`config.mk`:
```
export PLATFORM = ihp-sg13g2
export DESIGN_NAME = seg7_scan_pwm
export DESIGN_NICKNAME = d
export VERILOG_FILES = /design/src/rtl/seg7_scan_pwm.sv
export SDC_FILE = /design/constraint.sdc
export NUM_CORES = 1
export LEC_CHECK = 0
export BUFFER_PORTS_ARGS = -buffer_cell sg13g2_buf_4
export CAP_MARGIN = 10
export CORE_UTILIZATION = 48
export CTS_BUF_LIST = sg13g2_buf_8
export CTS_CLUSTER_SIZE = 5
export DETAILED_ROUTE_END_ITERATION = 7
export HOLD_SLACK_MARGIN = 0.12
export PLACE_DENSITY = 0.79
export SKIP_CTS_REPAIR_TIMING = 1
export SYNTH_ARGS = -nofsm -noshare
export SYNTH_HDL_FRONTEND = slang
export SYNTH_SLANG_ARGS = --single-unit
```
`constraint.sdc`:
```
create_clock -name clk -period 1.4 [get_ports clk]
set_input_delay 0.28 -clock clk [delete_from_list [all_inputs] [get_ports clk]]
set_output_delay 0.28 -clock clk [all_outputs]
set_load 0.01 [all_outputs]
```
`src/rtl/seg7_scan_pwm.sv`:
```
`default_nettype none
// ============================================================================
// Module   : seg7_scan_pwm
// Purpose  : Multiplexed 7-segment scanner with per-digit enable/DP,
//            4-bit PWM brightness with a blanking gap, leading-zero
//            suppression, and a frame-coherent input snapshot.
// Revision : 1.0 - initial release
// ============================================================================
module seg7_scan_pwm #(
    parameter int DIGITS    = 8,
    parameter int SCAN_BITS = 17
) (
    input  logic                  clk,
    input  logic                  rst,
    input  logic [4*DIGITS-1:0]   num_data,
    input  logic [DIGITS-1:0]     dp_in,
    input  logic [DIGITS-1:0]     digit_en,
    input  logic [3:0]            brightness,
    input  logic                  lzs_en,
    output logic [DIGITS-1:0]     num_csn,
    output logic [6:0]            num_a_g,
    output logic                  num_dp
);

    localparam int                  IW         = (DIGITS > 1) ? $clog2(DIGITS) : 1;
    localparam logic [IW-1:0]       C_LAST_IDX = IW'(DIGITS - 1);
    localparam logic [IW-1:0]       C_IDX_ONE  = IW'(1);
    localparam logic [SCAN_BITS-1:0] C_DIV_ONE = SCAN_BITS'(1);

    // Scan counters
    logic [SCAN_BITS-1:0] div_q, div_d;
    logic [IW-1:0]        idx_q, idx_d;

    // Frame snapshot of the inputs
    logic [4*DIGITS-1:0]  sh_data_q, sh_data_d;
    logic [DIGITS-1:0]    sh_dp_q, sh_dp_d;
    logic [DIGITS-1:0]    sh_en_q, sh_en_d;
    logic [3:0]           sh_br_q, sh_br_d;
    logic                 sh_lzs_q, sh_lzs_d;

    // Stage A
    logic [IW-1:0]        a_idx_q, a_idx_d;
    logic                 a_lit_q, a_lit_d;
    logic [3:0]           a_nib_q, a_nib_d;
    logic                 a_dp_q, a_dp_d;

    // Stage B (pin drivers)
    logic [DIGITS-1:0]    csn_q, csn_d;
    logic [6:0]           seg_q, seg_d;
    logic                 dp_q, dp_d;

    // Effective (snapshot-coherent) view of the inputs for the current cycle
    logic                 w_frame_start;
    logic [4*DIGITS-1:0]  w_data;
    logic [DIGITS-1:0]    w_dp;
    logic [DIGITS-1:0]    w_en;
    logic [3:0]           w_br;
    logic                 w_lzs;
    logic [3:0]           w_sub;
    logic                 w_zero_run;
    logic                 w_supp;
    logic                 w_en_bit;

    function automatic logic [6:0] seg_decode(input logic [3:0] v);
        case (v)
            4'h0:    seg_decode = 7'b0000001;
            4'h1:    seg_decode = 7'b1001111;
            4'h2:    seg_decode = 7'b0010010;
            4'h3:    seg_decode = 7'b0000110;
            4'h4:    seg_decode = 7'b1001100;
            4'h5:    seg_decode = 7'b0100100;
            4'h6:    seg_decode = 7'b0100000;
            4'h7:    seg_decode = 7'b0001111;
            4'h8:    seg_decode = 7'b0000000;
            4'h9:    seg_decode = 7'b0000100;
            4'hA:    seg_decode = 7'b0001000;
            4'hB:    seg_decode = 7'b1100000;
            4'hC:    seg_decode = 7'b0110001;
            4'hD:    seg_decode = 7'b1000010;
            4'hE:    seg_decode = 7'b0110000;
            default: seg_decode = 7'b0111000;
        endcase
    endfunction

    // Divider/index stepping and snapshot capture at frame start
    always_comb begin
        w_frame_start = (div_q == '0) && (idx_q == '0);
        div_d = div_q + C_DIV_ONE;
        idx_d = idx_q;
        if (div_q == '1) begin
            idx_d = (idx_q == C_LAST_IDX) ? '0 : idx_q + C_IDX_ONE;
        end
        sh_data_d = sh_data_q;
        sh_dp_d   = sh_dp_q;
        sh_en_d   = sh_en_q;
        sh_br_d   = sh_br_q;
        sh_lzs_d  = sh_lzs_q;
        if (w_frame_start) begin
            sh_data_d = num_data;
            sh_dp_d   = dp_in;
            sh_en_d   = digit_en;
            sh_br_d   = brightness;
            sh_lzs_d  = lzs_en;
        end
        // The first cycle of a frame uses the values being captured, so the
        // whole frame (including its very first subphase) is coherent.
        w_data = w_frame_start ? num_data   : sh_data_q;
        w_dp   = w_frame_start ? dp_in      : sh_dp_q;
        w_en   = w_frame_start ? digit_en   : sh_en_q;
        w_br   = w_frame_start ? brightness : sh_br_q;
        w_lzs  = w_frame_start ? lzs_en     : sh_lzs_q;
    end

    // Stage A: select the current digit and decide whether it is lit
    always_comb begin
        w_sub      = div_q[SCAN_BITS-1 -: 4];
        w_zero_run = 1'b1;
        w_supp     = 1'b0;
        w_en_bit   = 1'b0;
        a_nib_d    = 4'h0;
        a_dp_d     = 1'b0;
        a_idx_d    = idx_q;
        for (int j = 0; j < DIGITS; j++) begin
            // Running "all nibbles up to here are zero" from the left
            w_zero_run = w_zero_run & (w_data[4*(DIGITS-1-j) +: 4] == 4'h0);
            if (idx_q == IW'(j)) begin
                a_nib_d  = w_data[4*(DIGITS-1-j) +: 4];
                a_dp_d   = w_dp[DIGITS-1-j];
                w_en_bit = w_en[DIGITS-1-j];
                w_supp   = w_lzs && w_zero_run && (j != DIGITS - 1);
            end
        end
        a_lit_d = w_en_bit && (w_sub < w_br) && !w_supp;
    end

    // Stage B: build chip-select, segments and DP together
    always_comb begin
        csn_d = '1;
        seg_d = 7'h7F;
        dp_d  = 1'b1;
        if (a_lit_q) begin
            for (int j = 0; j < DIGITS; j++) begin
                if (a_idx_q == IW'(j)) begin
                    csn_d[DIGITS-1-j] = 1'b0;
                end
            end
            seg_d = seg_decode(a_nib_q);
            dp_d  = ~a_dp_q;
        end
    end

    // State registers with synchronous reset
    always_ff @(posedge clk) begin
        if (rst) begin
            div_q     <= '0;
            idx_q     <= '0;
            sh_data_q <= '0;
            sh_dp_q   <= '0;
            sh_en_q   <= '0;
            sh_br_q   <= '0;
            sh_lzs_q  <= 1'b0;
            a_idx_q   <= '0;
            a_lit_q   <= 1'b0;
            a_nib_q   <= 4'h0;
            a_dp_q    <= 1'b0;
            csn_q     <= '1;
            seg_q     <= 7'h7F;
            dp_q      <= 1'b1;
        end else begin
            div_q     <= div_d;
            idx_q     <= idx_d;
            sh_data_q <= sh_data_d;
            sh_dp_q   <= sh_dp_d;
            sh_en_q   <= sh_en_d;
            sh_br_q   <= sh_br_d;
            sh_lzs_q  <= sh_lzs_d;
            a_idx_q   <= a_idx_d;
            a_lit_q   <= a_lit_d;
            a_nib_q   <= a_nib_d;
            a_dp_q    <= a_dp_d;
            csn_q     <= csn_d;
            seg_q     <= seg_d;
            dp_q      <= dp_d;
        end
    end

    assign num_csn = csn_q;
    assign num_a_g = seg_q;
    assign num_dp  = dp_q;

endmodule
`default_nettype wire

```
== After elaboration in Yosys (flattened, before gate mapping) ==
Memories as Yosys holds them, arrays and structs flattened. A register that Yosys moved wholly into a read port is not among the register bits.
Cells that the tools add are included.
Cells by class
  eq/ne operators: 15
  $add $sub $neg: 2
  mux-type cells: 46
  bitwise logic cells: 8
  order comparisons: 1
  reduce and logical (&&, ||, !) cells: 22
Operator list (number)
  4-bit two-way mux: 9
  1-bit two-way mux: 33
  32-bit two-way mux: 1
  4-bit logical NOT: 7
  3-bit == test, second input constant: 8
  17-bit by 1-bit adder with 17-bit output, second input constant: 1
  17-bit == test, second input constant: 1
  17-bit logical NOT: 1
  8-bit two-way mux: 2
  3-bit by 2-bit == test with 1-bit output, second input constant: 4
  1-bit logical AND: 10
  1-bit AND: 6
  3-bit by 1-bit == test with 1-bit output, second input constant: 2
  3-bit logical NOT: 2
  4-bit < comparator: 1
  3-bit by 1-bit adder with 3-bit output, second input constant: 1
  3-bit two-way mux: 1
  1-bit NOT: 2
  2-bit OR reduction: 1
  1-bit logical NOT: 1
Storage, ports and cells
  word-level logic and storage cells: 108
  memories kept: 1
  ROM bits: 112
  bits in registers: 91
  output and inout bits: 16
  input port bits: 55
Memory list
  (no name shown): words 16, bits a word 7, read ports 1, clocked after Yosys merged registers in 1, write ports 0, RTL line 65  | case (v)

== Longest topological paths before layout ==
Gate-level depths: netlist of run 1.
  depth in word-level cells: 15
  mapped depth: 11
  gate-level depth less buffers: 7

== Worst setup path before layout of run 1 ==
OpenSTA, ideal clock, no wires.
  path kind: register to register
  from: register div_q[9]
  to: register a_dp_q
  data arrival time: 1350 ps
  setup slack: -73 ps
  setup time: 122 ps
  period minus slack after synthesis: 1473 ps
  data required time: 1278 ps
  buffers on the path: 3
  cell stages (with the launch flop): 11
  cell sequence: dfrbpq_1 > buf_8 > or4_1 > nor4_2 > nor2b_2 > buf_8 > buf_16 > mux2_2 > a22oi_1 > nand4_1 > nor2b_1
Between the ends
  longest elaborated chain between the ends: 11
RTL lines
  start, declared: RTL line 31  | logic [SCAN_BITS-1:0] div_q, div_d;
  start signal, assigned: RTL line 170  | div_q <= div_d;
  17-bit logical NOT *: RTL line 87  | w_frame_start = (div_q == '0) && (idx_q == '0);
  1-bit logical AND *: RTL line 87
  8-bit two-way mux *
  1-bit two-way mux (7 in series): RTL line 126  | if (idx_q == IW'(j)) begin
  1-bit two-way mux *: RTL line 126
  end signal, assigned: RTL line 180  | a_dp_q <= a_dp_d;
  end, declared: RTL line 45  | logic a_dp_q, a_dp_d;
Every way passes the cells marked *; elsewhere a longest branch is shown, timed or not.
A chain may end at the register's enable or synchronous reset.

== Worst setup path in the final report of run 1 ==
  from: register div_q[10]
  to: register a_nib_q[2]
Between the ends
  longest elaborated chain between the ends: 11
RTL lines
  17-bit logical NOT *: RTL line 87
  1-bit logical AND *: RTL line 87
  32-bit two-way mux *
  4-bit two-way mux (7 in series): RTL line 126
  4-bit two-way mux *: RTL line 126
  end signal, assigned: RTL line 179  | a_nib_q <= a_nib_d;
  end, declared: RTL line 44  | logic [3:0] a_nib_q, a_nib_d;
Marked as above.

==> impl_metrics.env, run 1 <==
export IMPL_outcome="finished, violations left"
export IMPL_violations="max-fanout violations, negative setup slack"
export IMPL_tapCellCount=0
export IMPL_crit_required_ns=1.51
export IMPL_synth_comb_area_leader="simple AND/OR/NAND/NOR gates"
export IMPL_wl_metal2_um=8770
export IMPL_relSlewSlack_pct=87.3
export IMPL_syn_avg_cell_area_um2=18.9
export IMPL_slew_viol_final=0
export IMPL_drt_iter0_drc=145
export IMPL_yosysWarnings=1
export IMPL_cts_num_sinks=98
export IMPL_tightest_slew_ns=0.319
export IMPL_worstSetupStartpointType="flip-flop"
export IMPL_seq_area_um2=4800
export IMPL_peakVddDrop_uv=5820
export IMPL_dp_cells=685
export IMPL_grt_max_degree=17
export IMPL_netlist_area_um2=8970
export IMPL_fin_crit_ns=1.60
export IMPL_ios=71
export IMPL_grt_overflow=0
export IMPL_period_share_pct=114
export IMPL_grt_util_all_layers_pct=7.87
export IMPL_cts_tree="built"
export IMPL_num_vias=3963
export IMPL_tritoncts_num_buffers=17
export IMPL_cap_violations=0
export IMPL_synth_seq_cells=98
export IMPL_cts_root_buf="buf_8"
export IMPL_clk_latency_ns=0.23
export IMPL_post_route_cell_area_um2=11600
export IMPL_grt_pass1_wl_um=26300
export IMPL_clkTransAtPathRegs_ns=0.03
export IMPL_wl_metal3_um=7670
export IMPL_grt_setup_unrepaired="true"
export IMPL_rows=35
export IMPL_viasPerCell=5.46
export IMPL_final_cell_mix="98 x dfrbpq_1, 98 x tiehi, 72 x buf_1"
export IMPL_layout_setup_ws_ns=-0.199
export IMPL_chipHeight_um=172
export IMPL_setup_violations=10
export IMPL_synth_mux_area_share_pct=8.99
export IMPL_die_w_um=172
export IMPL_synth_seq_area_share_pct=53.5
export IMPL_cellLeakagePower_nw=482
export IMPL_fin_nets=769
export IMPL_syn2layout_area_growth_pct=28.9
export IMPL_worst_setup_path_end_kind="flip-flop"
export IMPL_place_congestion=0.544
export IMPL_p_per_area_nw_per_um2=565
export IMPL_grt_pass1_vias=4143
export IMPL_drc=0
export IMPL_core_um2=18000
export IMPL_fill_cells=876
export IMPL_detail_route_antenna_nets=0
export IMPL_initial_core_util_pct=49.7
export IMPL_critical_path_max_fanout=7
export IMPL_synth_xor_area_share_pct=3.24
export IMPL_synth_simple_area_share_pct=19.9
export IMPL_clock_fmax_ghz=0.625
export IMPL_whs_ns=0.190
export IMPL_arrival_ns=1.71
export IMPL_instances_no_fill=726
export IMPL_antenna_found_initial=0
export IMPL_dr_pass1_iters=5
export IMPL_post_route_util_pct=64.1
export IMPL_hp_class="in -> reg"
export IMPL_metal4_length_um=528
export IMPL_layout_drive_gt1_share_pct=16.8
export IMPL_fanout_violations=1
export IMPL_hold_viol=0
export IMPL_num_antenna_cells=0
export IMPL_dp_hpwl_um=13500
export IMPL_synth_compound_area_share_pct=7.68
export IMPL_postPlaceCellArea_um2=10800
export IMPL_clock_path_buffers=2
export IMPL_die_area_um2=29500
export IMPL_synthDistinctLibCells=37
export IMPL_htree_levels=4
export IMPL_wirelength_um=17000
export IMPL_place_port_buffers=70
export IMPL_pre_cts_ws_ns=-0.187
export IMPL_worstSetupPathType="reg -> reg"
export IMPL_multi_input_area_um2=3610
export IMPL_syn_inst=474
export IMPL_wl_per_cell_um=23.4
export IMPL_finClkSkew_ns=0.00539
power by group:
group	total (W)	internal, W	switching, W
Combinational	0.000897	0.000535	0.000362
Sequential	0.00401	0.00395	0.0000618
Clock	0.00163	0.000915	0.000712
Total	0.00653	0.00540	0.00114
path summary, 6_finish.rpt:
| check | endpoint | from | cells past startpoint | slack (ns) |
|---|---|---|---|---|
| setup / recovery | a_nib_q[2] | div_q[10] | 9 | -0.20 |
| setup reg to reg | a_nib_q[2] | div_q[10] | 9 | -0.20 |
| hold / removal | sh_data_q[17] | rst | 2 | 0.19 |
| hold reg to reg | num_dp | a_dp_q | 1 | 0.28 |
worst max-delay path, stage by stage, from the launching register on:
cell and delay (ns):
dfrbpq_1 0.18, or4_1 0.21, nor4_2 0.14, nor2b_2 0.20, buf_8 0.14, buf_4 0.12, mux2_1 0.20, a22oi_1 0.09
and3_1 0.14, a21oi_2 0.06
flip-flops by register name, indices dropped and copies added (netlist names), 3 cells and up:
register   flops
sh_dp_q        8
sh_br_q        4
num_csn        8
a_idx_q        3
sh_data_q     32
num_a_g        7
a_nib_q        4
div_q         17
a_idx_d        3
sh_en_q        8
cell usage after synthesis, drive strengths merged:
cell	count	share of area [%]
nand3b	1	0.14
xor2	9	1.5
nand2	35	2.8
mux2	44	9.0
inv	10	0.61
buf	36	5.9
nor4	15	1.9
nand4	10	1.2
nand2b	7	0.71
a21o	3	0.42
and3	2	0.28
nand3	12	1.2
nor2	39	3.2
a21oi	27	2.8
xnor2	11	1.8
and2	6	0.61
and4	4	0.65
or2	2	0.20
o21ai	13	1.3
nor3	3	0.47
a22oi	22	2.7
dfrbpq	98	54
nor2b	57	5.8
or3	1	0.14
tiehi	1	0.081
a221oi	3	0.49
or4	3	0.49
logic make-up (layout without fill, tap and decap cells):
logic type	count (synthesis)	after routing
xor gates and xnor gates	20	20
other	1	98
muxes	44	44
DFF	98	98
buffers and inverters	46	201
and+or+nand+nor	197	197
AOI/OAI and AO/OA	68	68
per-stage QoR:
stage	TNS (ns)	power, W
2_1_floorplan	-0.164	0.00462
3_3_place_gp	-0.611	0.00483
3_5_place_dp	-1.07	0.00485
4_1_cts	-1.20	0.00648
5_1_grt	-2.35	0.00675
6_report	-1.15	0.00653
metal layers:
layer,up-vias,GRT usage (%),share of wire (%)
Metal5,-,0,0
Metal4,0,0.292,3.1
Metal3,81,13.0,45
Metal2,1771,18.8,52
Metal1,2111,-,-
cell type report:
class	instances	share of cell area (%)
timing repair buffer	160	16.5
clock inverter	14	0.659
inverter	10	0.471
multi-input combinational	329	31.2
sequential	98	41.5
clock buffer	17	3.47
tie	98	6.15
Power figures use the tool's default switching activity.
==> run 2: changes to the inputs <==
--- a/config.mk
+++ b/config.mk
@@ -8,4 +8,5 @@
 export BUFFER_PORTS_ARGS = -buffer_cell sg13g2_buf_4
 export CAP_MARGIN = 10
+export CORE_MARGIN = 20
 export CORE_UTILIZATION = 48
 export CTS_BUF_LIST = sg13g2_buf_8
==> constraint.sdc (replaced) <==
create_clock -name clk -period 1.4 [get_ports clk]
set_input_delay 0.07 -clock clk [delete_from_list [all_inputs] [get_ports clk]]
set_output_delay 0.07 -clock clk [all_outputs]
set_load 0.01 [all_outputs]
==> run 2 against run 1 <==
  * The run still ends with max-fanout violations, negative setup slack unresolved
  * Die area grew 5.9%
  * Via count increased by 3.3%
  * Clock power hardly changed
  * Global-route usage is 0.32 points lower
  * Clock skew about the same
  * First-iteration DRC count grew 40%
  * Critical path type unchanged
==> impl_metrics.env, run 2 (same netlist as run 1, synthesis figures left out) <==
export IMPL_outcome="finished, violations left"
export IMPL_violations="max-fanout violations, negative setup slack"
export IMPL_detail_route_antenna_nets=0
export IMPL_instances_no_fill=752
export IMPL_grt_util_all_layers_pct=7.55
export IMPL_num_vias=4092
export IMPL_cap_violations=0
export IMPL_worstSetupPathType="reg -> reg"
export IMPL_layout_drive_gt1_share_pct=16.5
export IMPL_core_um2=18000
export IMPL_die_area_um2=31200
export IMPL_antenna_found_initial=0
export IMPL_p_per_area_nw_per_um2=550
export IMPL_initial_core_util_pct=49.7
export IMPL_fin_crit_ns=1.58
export IMPL_ios=71
export IMPL_tightest_slew_ns=0.319
export IMPL_clk_latency_ns=0.23
export IMPL_rows=35
export IMPL_final_cell_mix="98 x tiehi, 96 x dfrbpq_1, 77 x buf_1"
export IMPL_fill_cells=845
export IMPL_layout_setup_ws_ns=-0.184
export IMPL_power_total_w=0.00656
export IMPL_setup_violations=7
export IMPL_num_antenna_cells=0
export IMPL_arrival_ns=1.70
export IMPL_peakVddDrop_uv=18900
export IMPL_place_port_buffers=70
export IMPL_largest_reg_flops=32
export IMPL_largest_register="sh_data_q"
export IMPL_htree_levels=4
export IMPL_finClkSkew_ns=0.00502
export IMPL_grt_pass1_vias=4179
export IMPL_clkTransAtPathRegs_ns=0.03
export IMPL_mostFrequentLayoutCell="tiehi"
export IMPL_clock_path_buffers=2
export IMPL_slew_viol_final=0
export IMPL_wirelength_um=17200
export IMPL_cts_root_buf="buf_8"
export IMPL_largest_registers="sh_data_q x32, div_q x17"
export IMPL_clock_fmax_ghz=0.631
export IMPL_place_congestion=0.533
export IMPL_hold_viol=0
export IMPL_chipHeight_um=177
export IMPL_fin_nets=795
export IMPL_cellLeakagePower_nw=470
export IMPL_worstSetupStartpointType="flip-flop"
export IMPL_syn2layout_area_growth_pct=33.1
export IMPL_critical_path_max_fanout=8
export IMPL_relSlewSlack_pct=87.3
export IMPL_seq_area_um2=4800
export IMPL_viasPerCell=5.44
export IMPL_dp_hpwl_um=13300
export IMPL_grt_setup_unrepaired="true"
export IMPL_fanout_violations=1
export IMPL_period_share_pct=113
export IMPL_cts_tree="built"
export IMPL_multi_input_area_um2=3610
export IMPL_crit_required_ns=1.51
export IMPL_drc=0
export IMPL_grt_max_degree=17
export IMPL_hp_class="in -> reg"
export IMPL_die_w_um=177
export IMPL_dp_cells=689
export IMPL_tapCellCount=0
export IMPL_dr_pass1_iters=4
export IMPL_worst_setup_path_end_kind="flip-flop"
export IMPL_tritoncts_num_buffers=17
export IMPL_grt_overflow=0
export IMPL_wl_per_cell_um=22.9
export IMPL_cts_num_sinks=98
export IMPL_drt_iter0_drc=203
export IMPL_grt_pass1_wl_um=26600
export IMPL_pre_cts_ws_ns=-0.174
run 2: changes by cell type in the layout (fill, tap and decap cells not counted), sizes merged:
cell,delta
buf,+4
dlygate4sd3,+22
run 2: metal layers:
layer	GRT usage, %	vias up	wire [um]
Metal4	0	5	649
Metal1	-	2155	-
Metal5	0	-	44
Metal2	19.0	1814	9000
Metal3	12.0	118	7530
run 2: cell type report:
cell class                 instances  area share, %
clock inverter                    14          0.639
timing repair buffer             186           19.1
sequential                        98           40.3
tie                               98           5.96
multi-input combinational        329           30.3
inverter                          10          0.456
clock buffer                      17           3.36
run 2: through the flow:
| stage | util [%] | hold WS (ns) | TNS [ns] | cell area (um2) |
|---|---|---|---|---|
| floorplan | - | 0.176 | -0.164 | 9670 |
| global placement | 60.3 | 0.224 | -0.756 | 10900 |
| detailed placement | 60.3 | 0.229 | -1.13 | 10900 |
| CTS | 63.0 | -0.0213 | -2.63 | 11400 |
| global route | 66.2 | 0.121 | -2.36 | 11900 |
| finish | 66.2 | 0.128 | -0.916 | 11900 |
run 2: power by group:
part	internal [W]	switching (W)
combinational	0.000562	0.000369
sequential	0.00395	0.0000588
clock	0.000915	0.000711
run 2: path summary, 6_finish.rpt:
check / endpoint / cells after the start / slack, ns / startpoint
worst max register to register: a_dp_q / 9 / -0.18 / div_q[1]
worst min register to register: num_dp / 1 / 0.24 / a_dp_q
worst max-delay path: a_dp_q / 9 / -0.18 / div_q[1]
worst min-delay path: sh_data_q[8] / 3 / 0.13 / num_data[8]
run 2: critical path, cell delays in order (launching register included):
cell and delay (ns):
dfrbpq_1 0.18, or4_1 0.22, nor4_2 0.11, nor2b_2 0.20
buf_8 0.14, buf_16 0.08, mux2_1 0.17, a22oi_1 0.12
nand4_1 0.15, nor2b_1 0.11
==> run 3: changes to the inputs <==
Settings changed: BUFFER_PORTS_ARGS -buffer_cell sg13g2_buf_4 to unset, DONT_BUFFER_PORTS set to 1, PLACE_DENSITY 0.79 to 0.68.
==> run 3 against run 2 <==
  * The flow finishes with violations (negative hold slack, max-fanout violations, negative setup slack)
  * Sequential cell count did not move
  * Highest routed layer unchanged
  * Clock skew increased by 0.0051 ns
  * Largest cell class unchanged
  * Critical endpoint is now a_nib_q[3]
  * Sequential share of layout area rose by 1.8 points
==> impl_metrics.env, run 3 (same netlist as run 1, synthesis figures left out) <==
export IMPL_hold_viol=2
export IMPL_worstSetupPathType="reg -> reg"
export IMPL_grt_setup_unrepaired="true"
export IMPL_grt_overflow=0
export IMPL_p_per_area_nw_per_um2=573
export IMPL_critical_path_max_fanout=7
export IMPL_initial_core_util_pct=49.7
export IMPL_rows=35
export IMPL_tapCellCount=0
export IMPL_reg2reg_to="a_nib_q[3]"
export IMPL_clk_latency_ns=0.23
export IMPL_drt_iter0_drc=211
export IMPL_drc=0
export IMPL_fin_crit_ns=1.63
export IMPL_final_cell_mix="98 x tiehi, 97 x dfrbpq_1, 65 x buf_1"
export IMPL_layout_drive_gt1_share_pct=7.40
export IMPL_setup_violations=10
export IMPL_wl_metal3_um=7690
export IMPL_fanout_violations=2
export IMPL_place_port_buffers=0
export IMPL_hp_class="in -> reg"
export IMPL_whs_ns=-0.0296
export IMPL_chipHeight_um=177
export IMPL_r2r_slack_ns=-0.23
export IMPL_violations="negative hold slack, max-fanout violations, negative setup slack"
export IMPL_instances_no_fill=703
export IMPL_metal4_length_um=811
export IMPL_post_route_util_pct=63.3
export IMPL_dr_pass1_iters=4
export IMPL_num_antenna_cells=0
export IMPL_outcome="finished, violations left"
export IMPL_ios=71
export IMPL_clock_fmax_ghz=0.612
export IMPL_die_area_um2=31200
export IMPL_crit_required_ns=1.51
export IMPL_peakVddDrop_uv=7760
export IMPL_grt_max_degree=85
export IMPL_largest_reg_flops=32
export IMPL_core_um2=18000
export IMPL_dp_hpwl_um=12500
export IMPL_dp_cells=607
export IMPL_num_vias=3985
export IMPL_wl_per_cell_um=25.2
export IMPL_grt_util_all_layers_pct=7.12
export IMPL_setup_tns_final_ns=-1.35
export IMPL_cts_tree="built"
export IMPL_clock_path_buffers=2
export IMPL_clockPowerShare_pct=25.0
export IMPL_arrival_ns=1.74
export IMPL_syn2layout_area_growth_pct=27.3
export IMPL_tightest_slew_ns=0.305
export IMPL_wl_metal2_um=9130
export IMPL_cellLeakagePower_nw=495
export IMPL_place_congestion=0.524
export IMPL_slew_viol_final=0
export IMPL_layout_setup_ws_ns=-0.234
export IMPL_crit_start="a_idx_d[0]"
export IMPL_cts_root_buf="buf_8"
export IMPL_endpoint="a_nib_q[3]"
export IMPL_power_total_w=0.00654
export IMPL_wirelength_um=17700
export IMPL_sw_frac_of_total_pct=17.4
export IMPL_viasPerCell=5.67
export IMPL_pwr_share_seq_pct=61.3
export IMPL_htree_levels=4
export IMPL_grt_pass1_vias=3850
export IMPL_highest_layer="Metal5"
export IMPL_p_comb_share_pct=13.6
export IMPL_detail_route_antenna_nets=0
export IMPL_p_sw_w=0.00114
export IMPL_largest_registers="sh_data_q x32, div_q x17"
export IMPL_tritoncts_num_buffers=17
export IMPL_intPower_w=0.00540
export IMPL_fill_cells=870
export IMPL_antenna_found_initial=0
export IMPL_worstReg2RegStart="a_idx_d[0]"
export IMPL_period_share_pct=117
export IMPL_worstSetupStartpointType="flip-flop"
export IMPL_hold_start="rst"
export IMPL_fin_nets=746
export IMPL_finClkSkew_ns=0.0102
export IMPL_grt_pass1_wl_um=25000
export IMPL_largest_register="sh_data_q"
export IMPL_cap_violations=0
export IMPL_die_w_um=177
export IMPL_relSlewSlack_pct=87.9
export IMPL_reg2reg_depth=9
export IMPL_cts_num_sinks=98
export IMPL_clkTransAtPathRegs_ns=0.03
export IMPL_worst_setup_path_end_kind="flip-flop"
export IMPL_mostFrequentLayoutCell="tiehi"
-- run 3: cell types whose count changed in the layout (fill, tap and decap cells not counted), moves of 2 or more --
| cell | change |
|---|---|
| dlygate4sd3_1 | +30 |
| a21oi_1 | +2 |
| buf_1 | -12 |
| a21oi_2 | -2 |
| buf_16 | +3 |
| buf_4 | -70 |
-- run 3: metrics by stage --
stage,worst slack [ns],instance area [um2]
detailed placement,-0.238,9790
global placement,-0.183,9790
floorplan,-0.0364,9670
finish,-0.234,11400
global route,-0.320,11400
CTS,-0.259,10300
-- run 3: how the worst min path moves through the flow --
stage                 end  slack, ns  cells past startpoint
2_1_floorplan  sh_br_q[0]       0.18                      2
3_3_place_gp   sh_en_q[2]       0.18                      2
3_5_place_dp   sh_en_q[0]       0.18                      2
4_1_cts        sh_en_q[3]      -0.07                      2
5_1_grt          div_q[5]      -0.03                      2
6_report         div_q[5]      -0.03                      2
-- run 3: power by group through the flow --
stage	Combinational [W]	Clock [W]	Sequential, W
floorplan	0.000607	0	0.00402
global placement	0.000677	0	0.00404
detailed placement	0.000687	0	0.00405
CTS	0.000692	0.00167	0.00401
global route	0.000957	0.00177	0.00402
finish	0.000892	0.00164	0.00401
-- run 3: cell type report --
type | count | area (um2) | share of cell area [%]
tie | 98 | 711 | 6.23
timing repair buffer | 137 | 1780 | 15.6
clock buffer | 17 | 401 | 3.51
multi-input combinational | 329 | 3590 | 31.4
inverter | 10 | 54.4 | 0.477
sequential | 98 | 4800 | 42.1
clock inverter | 14 | 76.2 | 0.668
-- run 3: worst max-delay path, stage by stage (launching register included) --
cell      delay, ns
dfrbpq_1       0.18
nor4_1         0.20
nand3_1        0.20
nor2b_2        0.17
buf_8          0.13
buf_16         0.08
mux2_2         0.18
a22oi_1        0.13
nand4_1        0.15
nor2b_1        0.10
-- run 3: per-layer routing --
layer	vias to the layer above	GRT usage [%]
Metal3	117	11.7
Metal4	10	0
Metal2	1798	17.4
Metal1	2060	-
Metal5	-	0
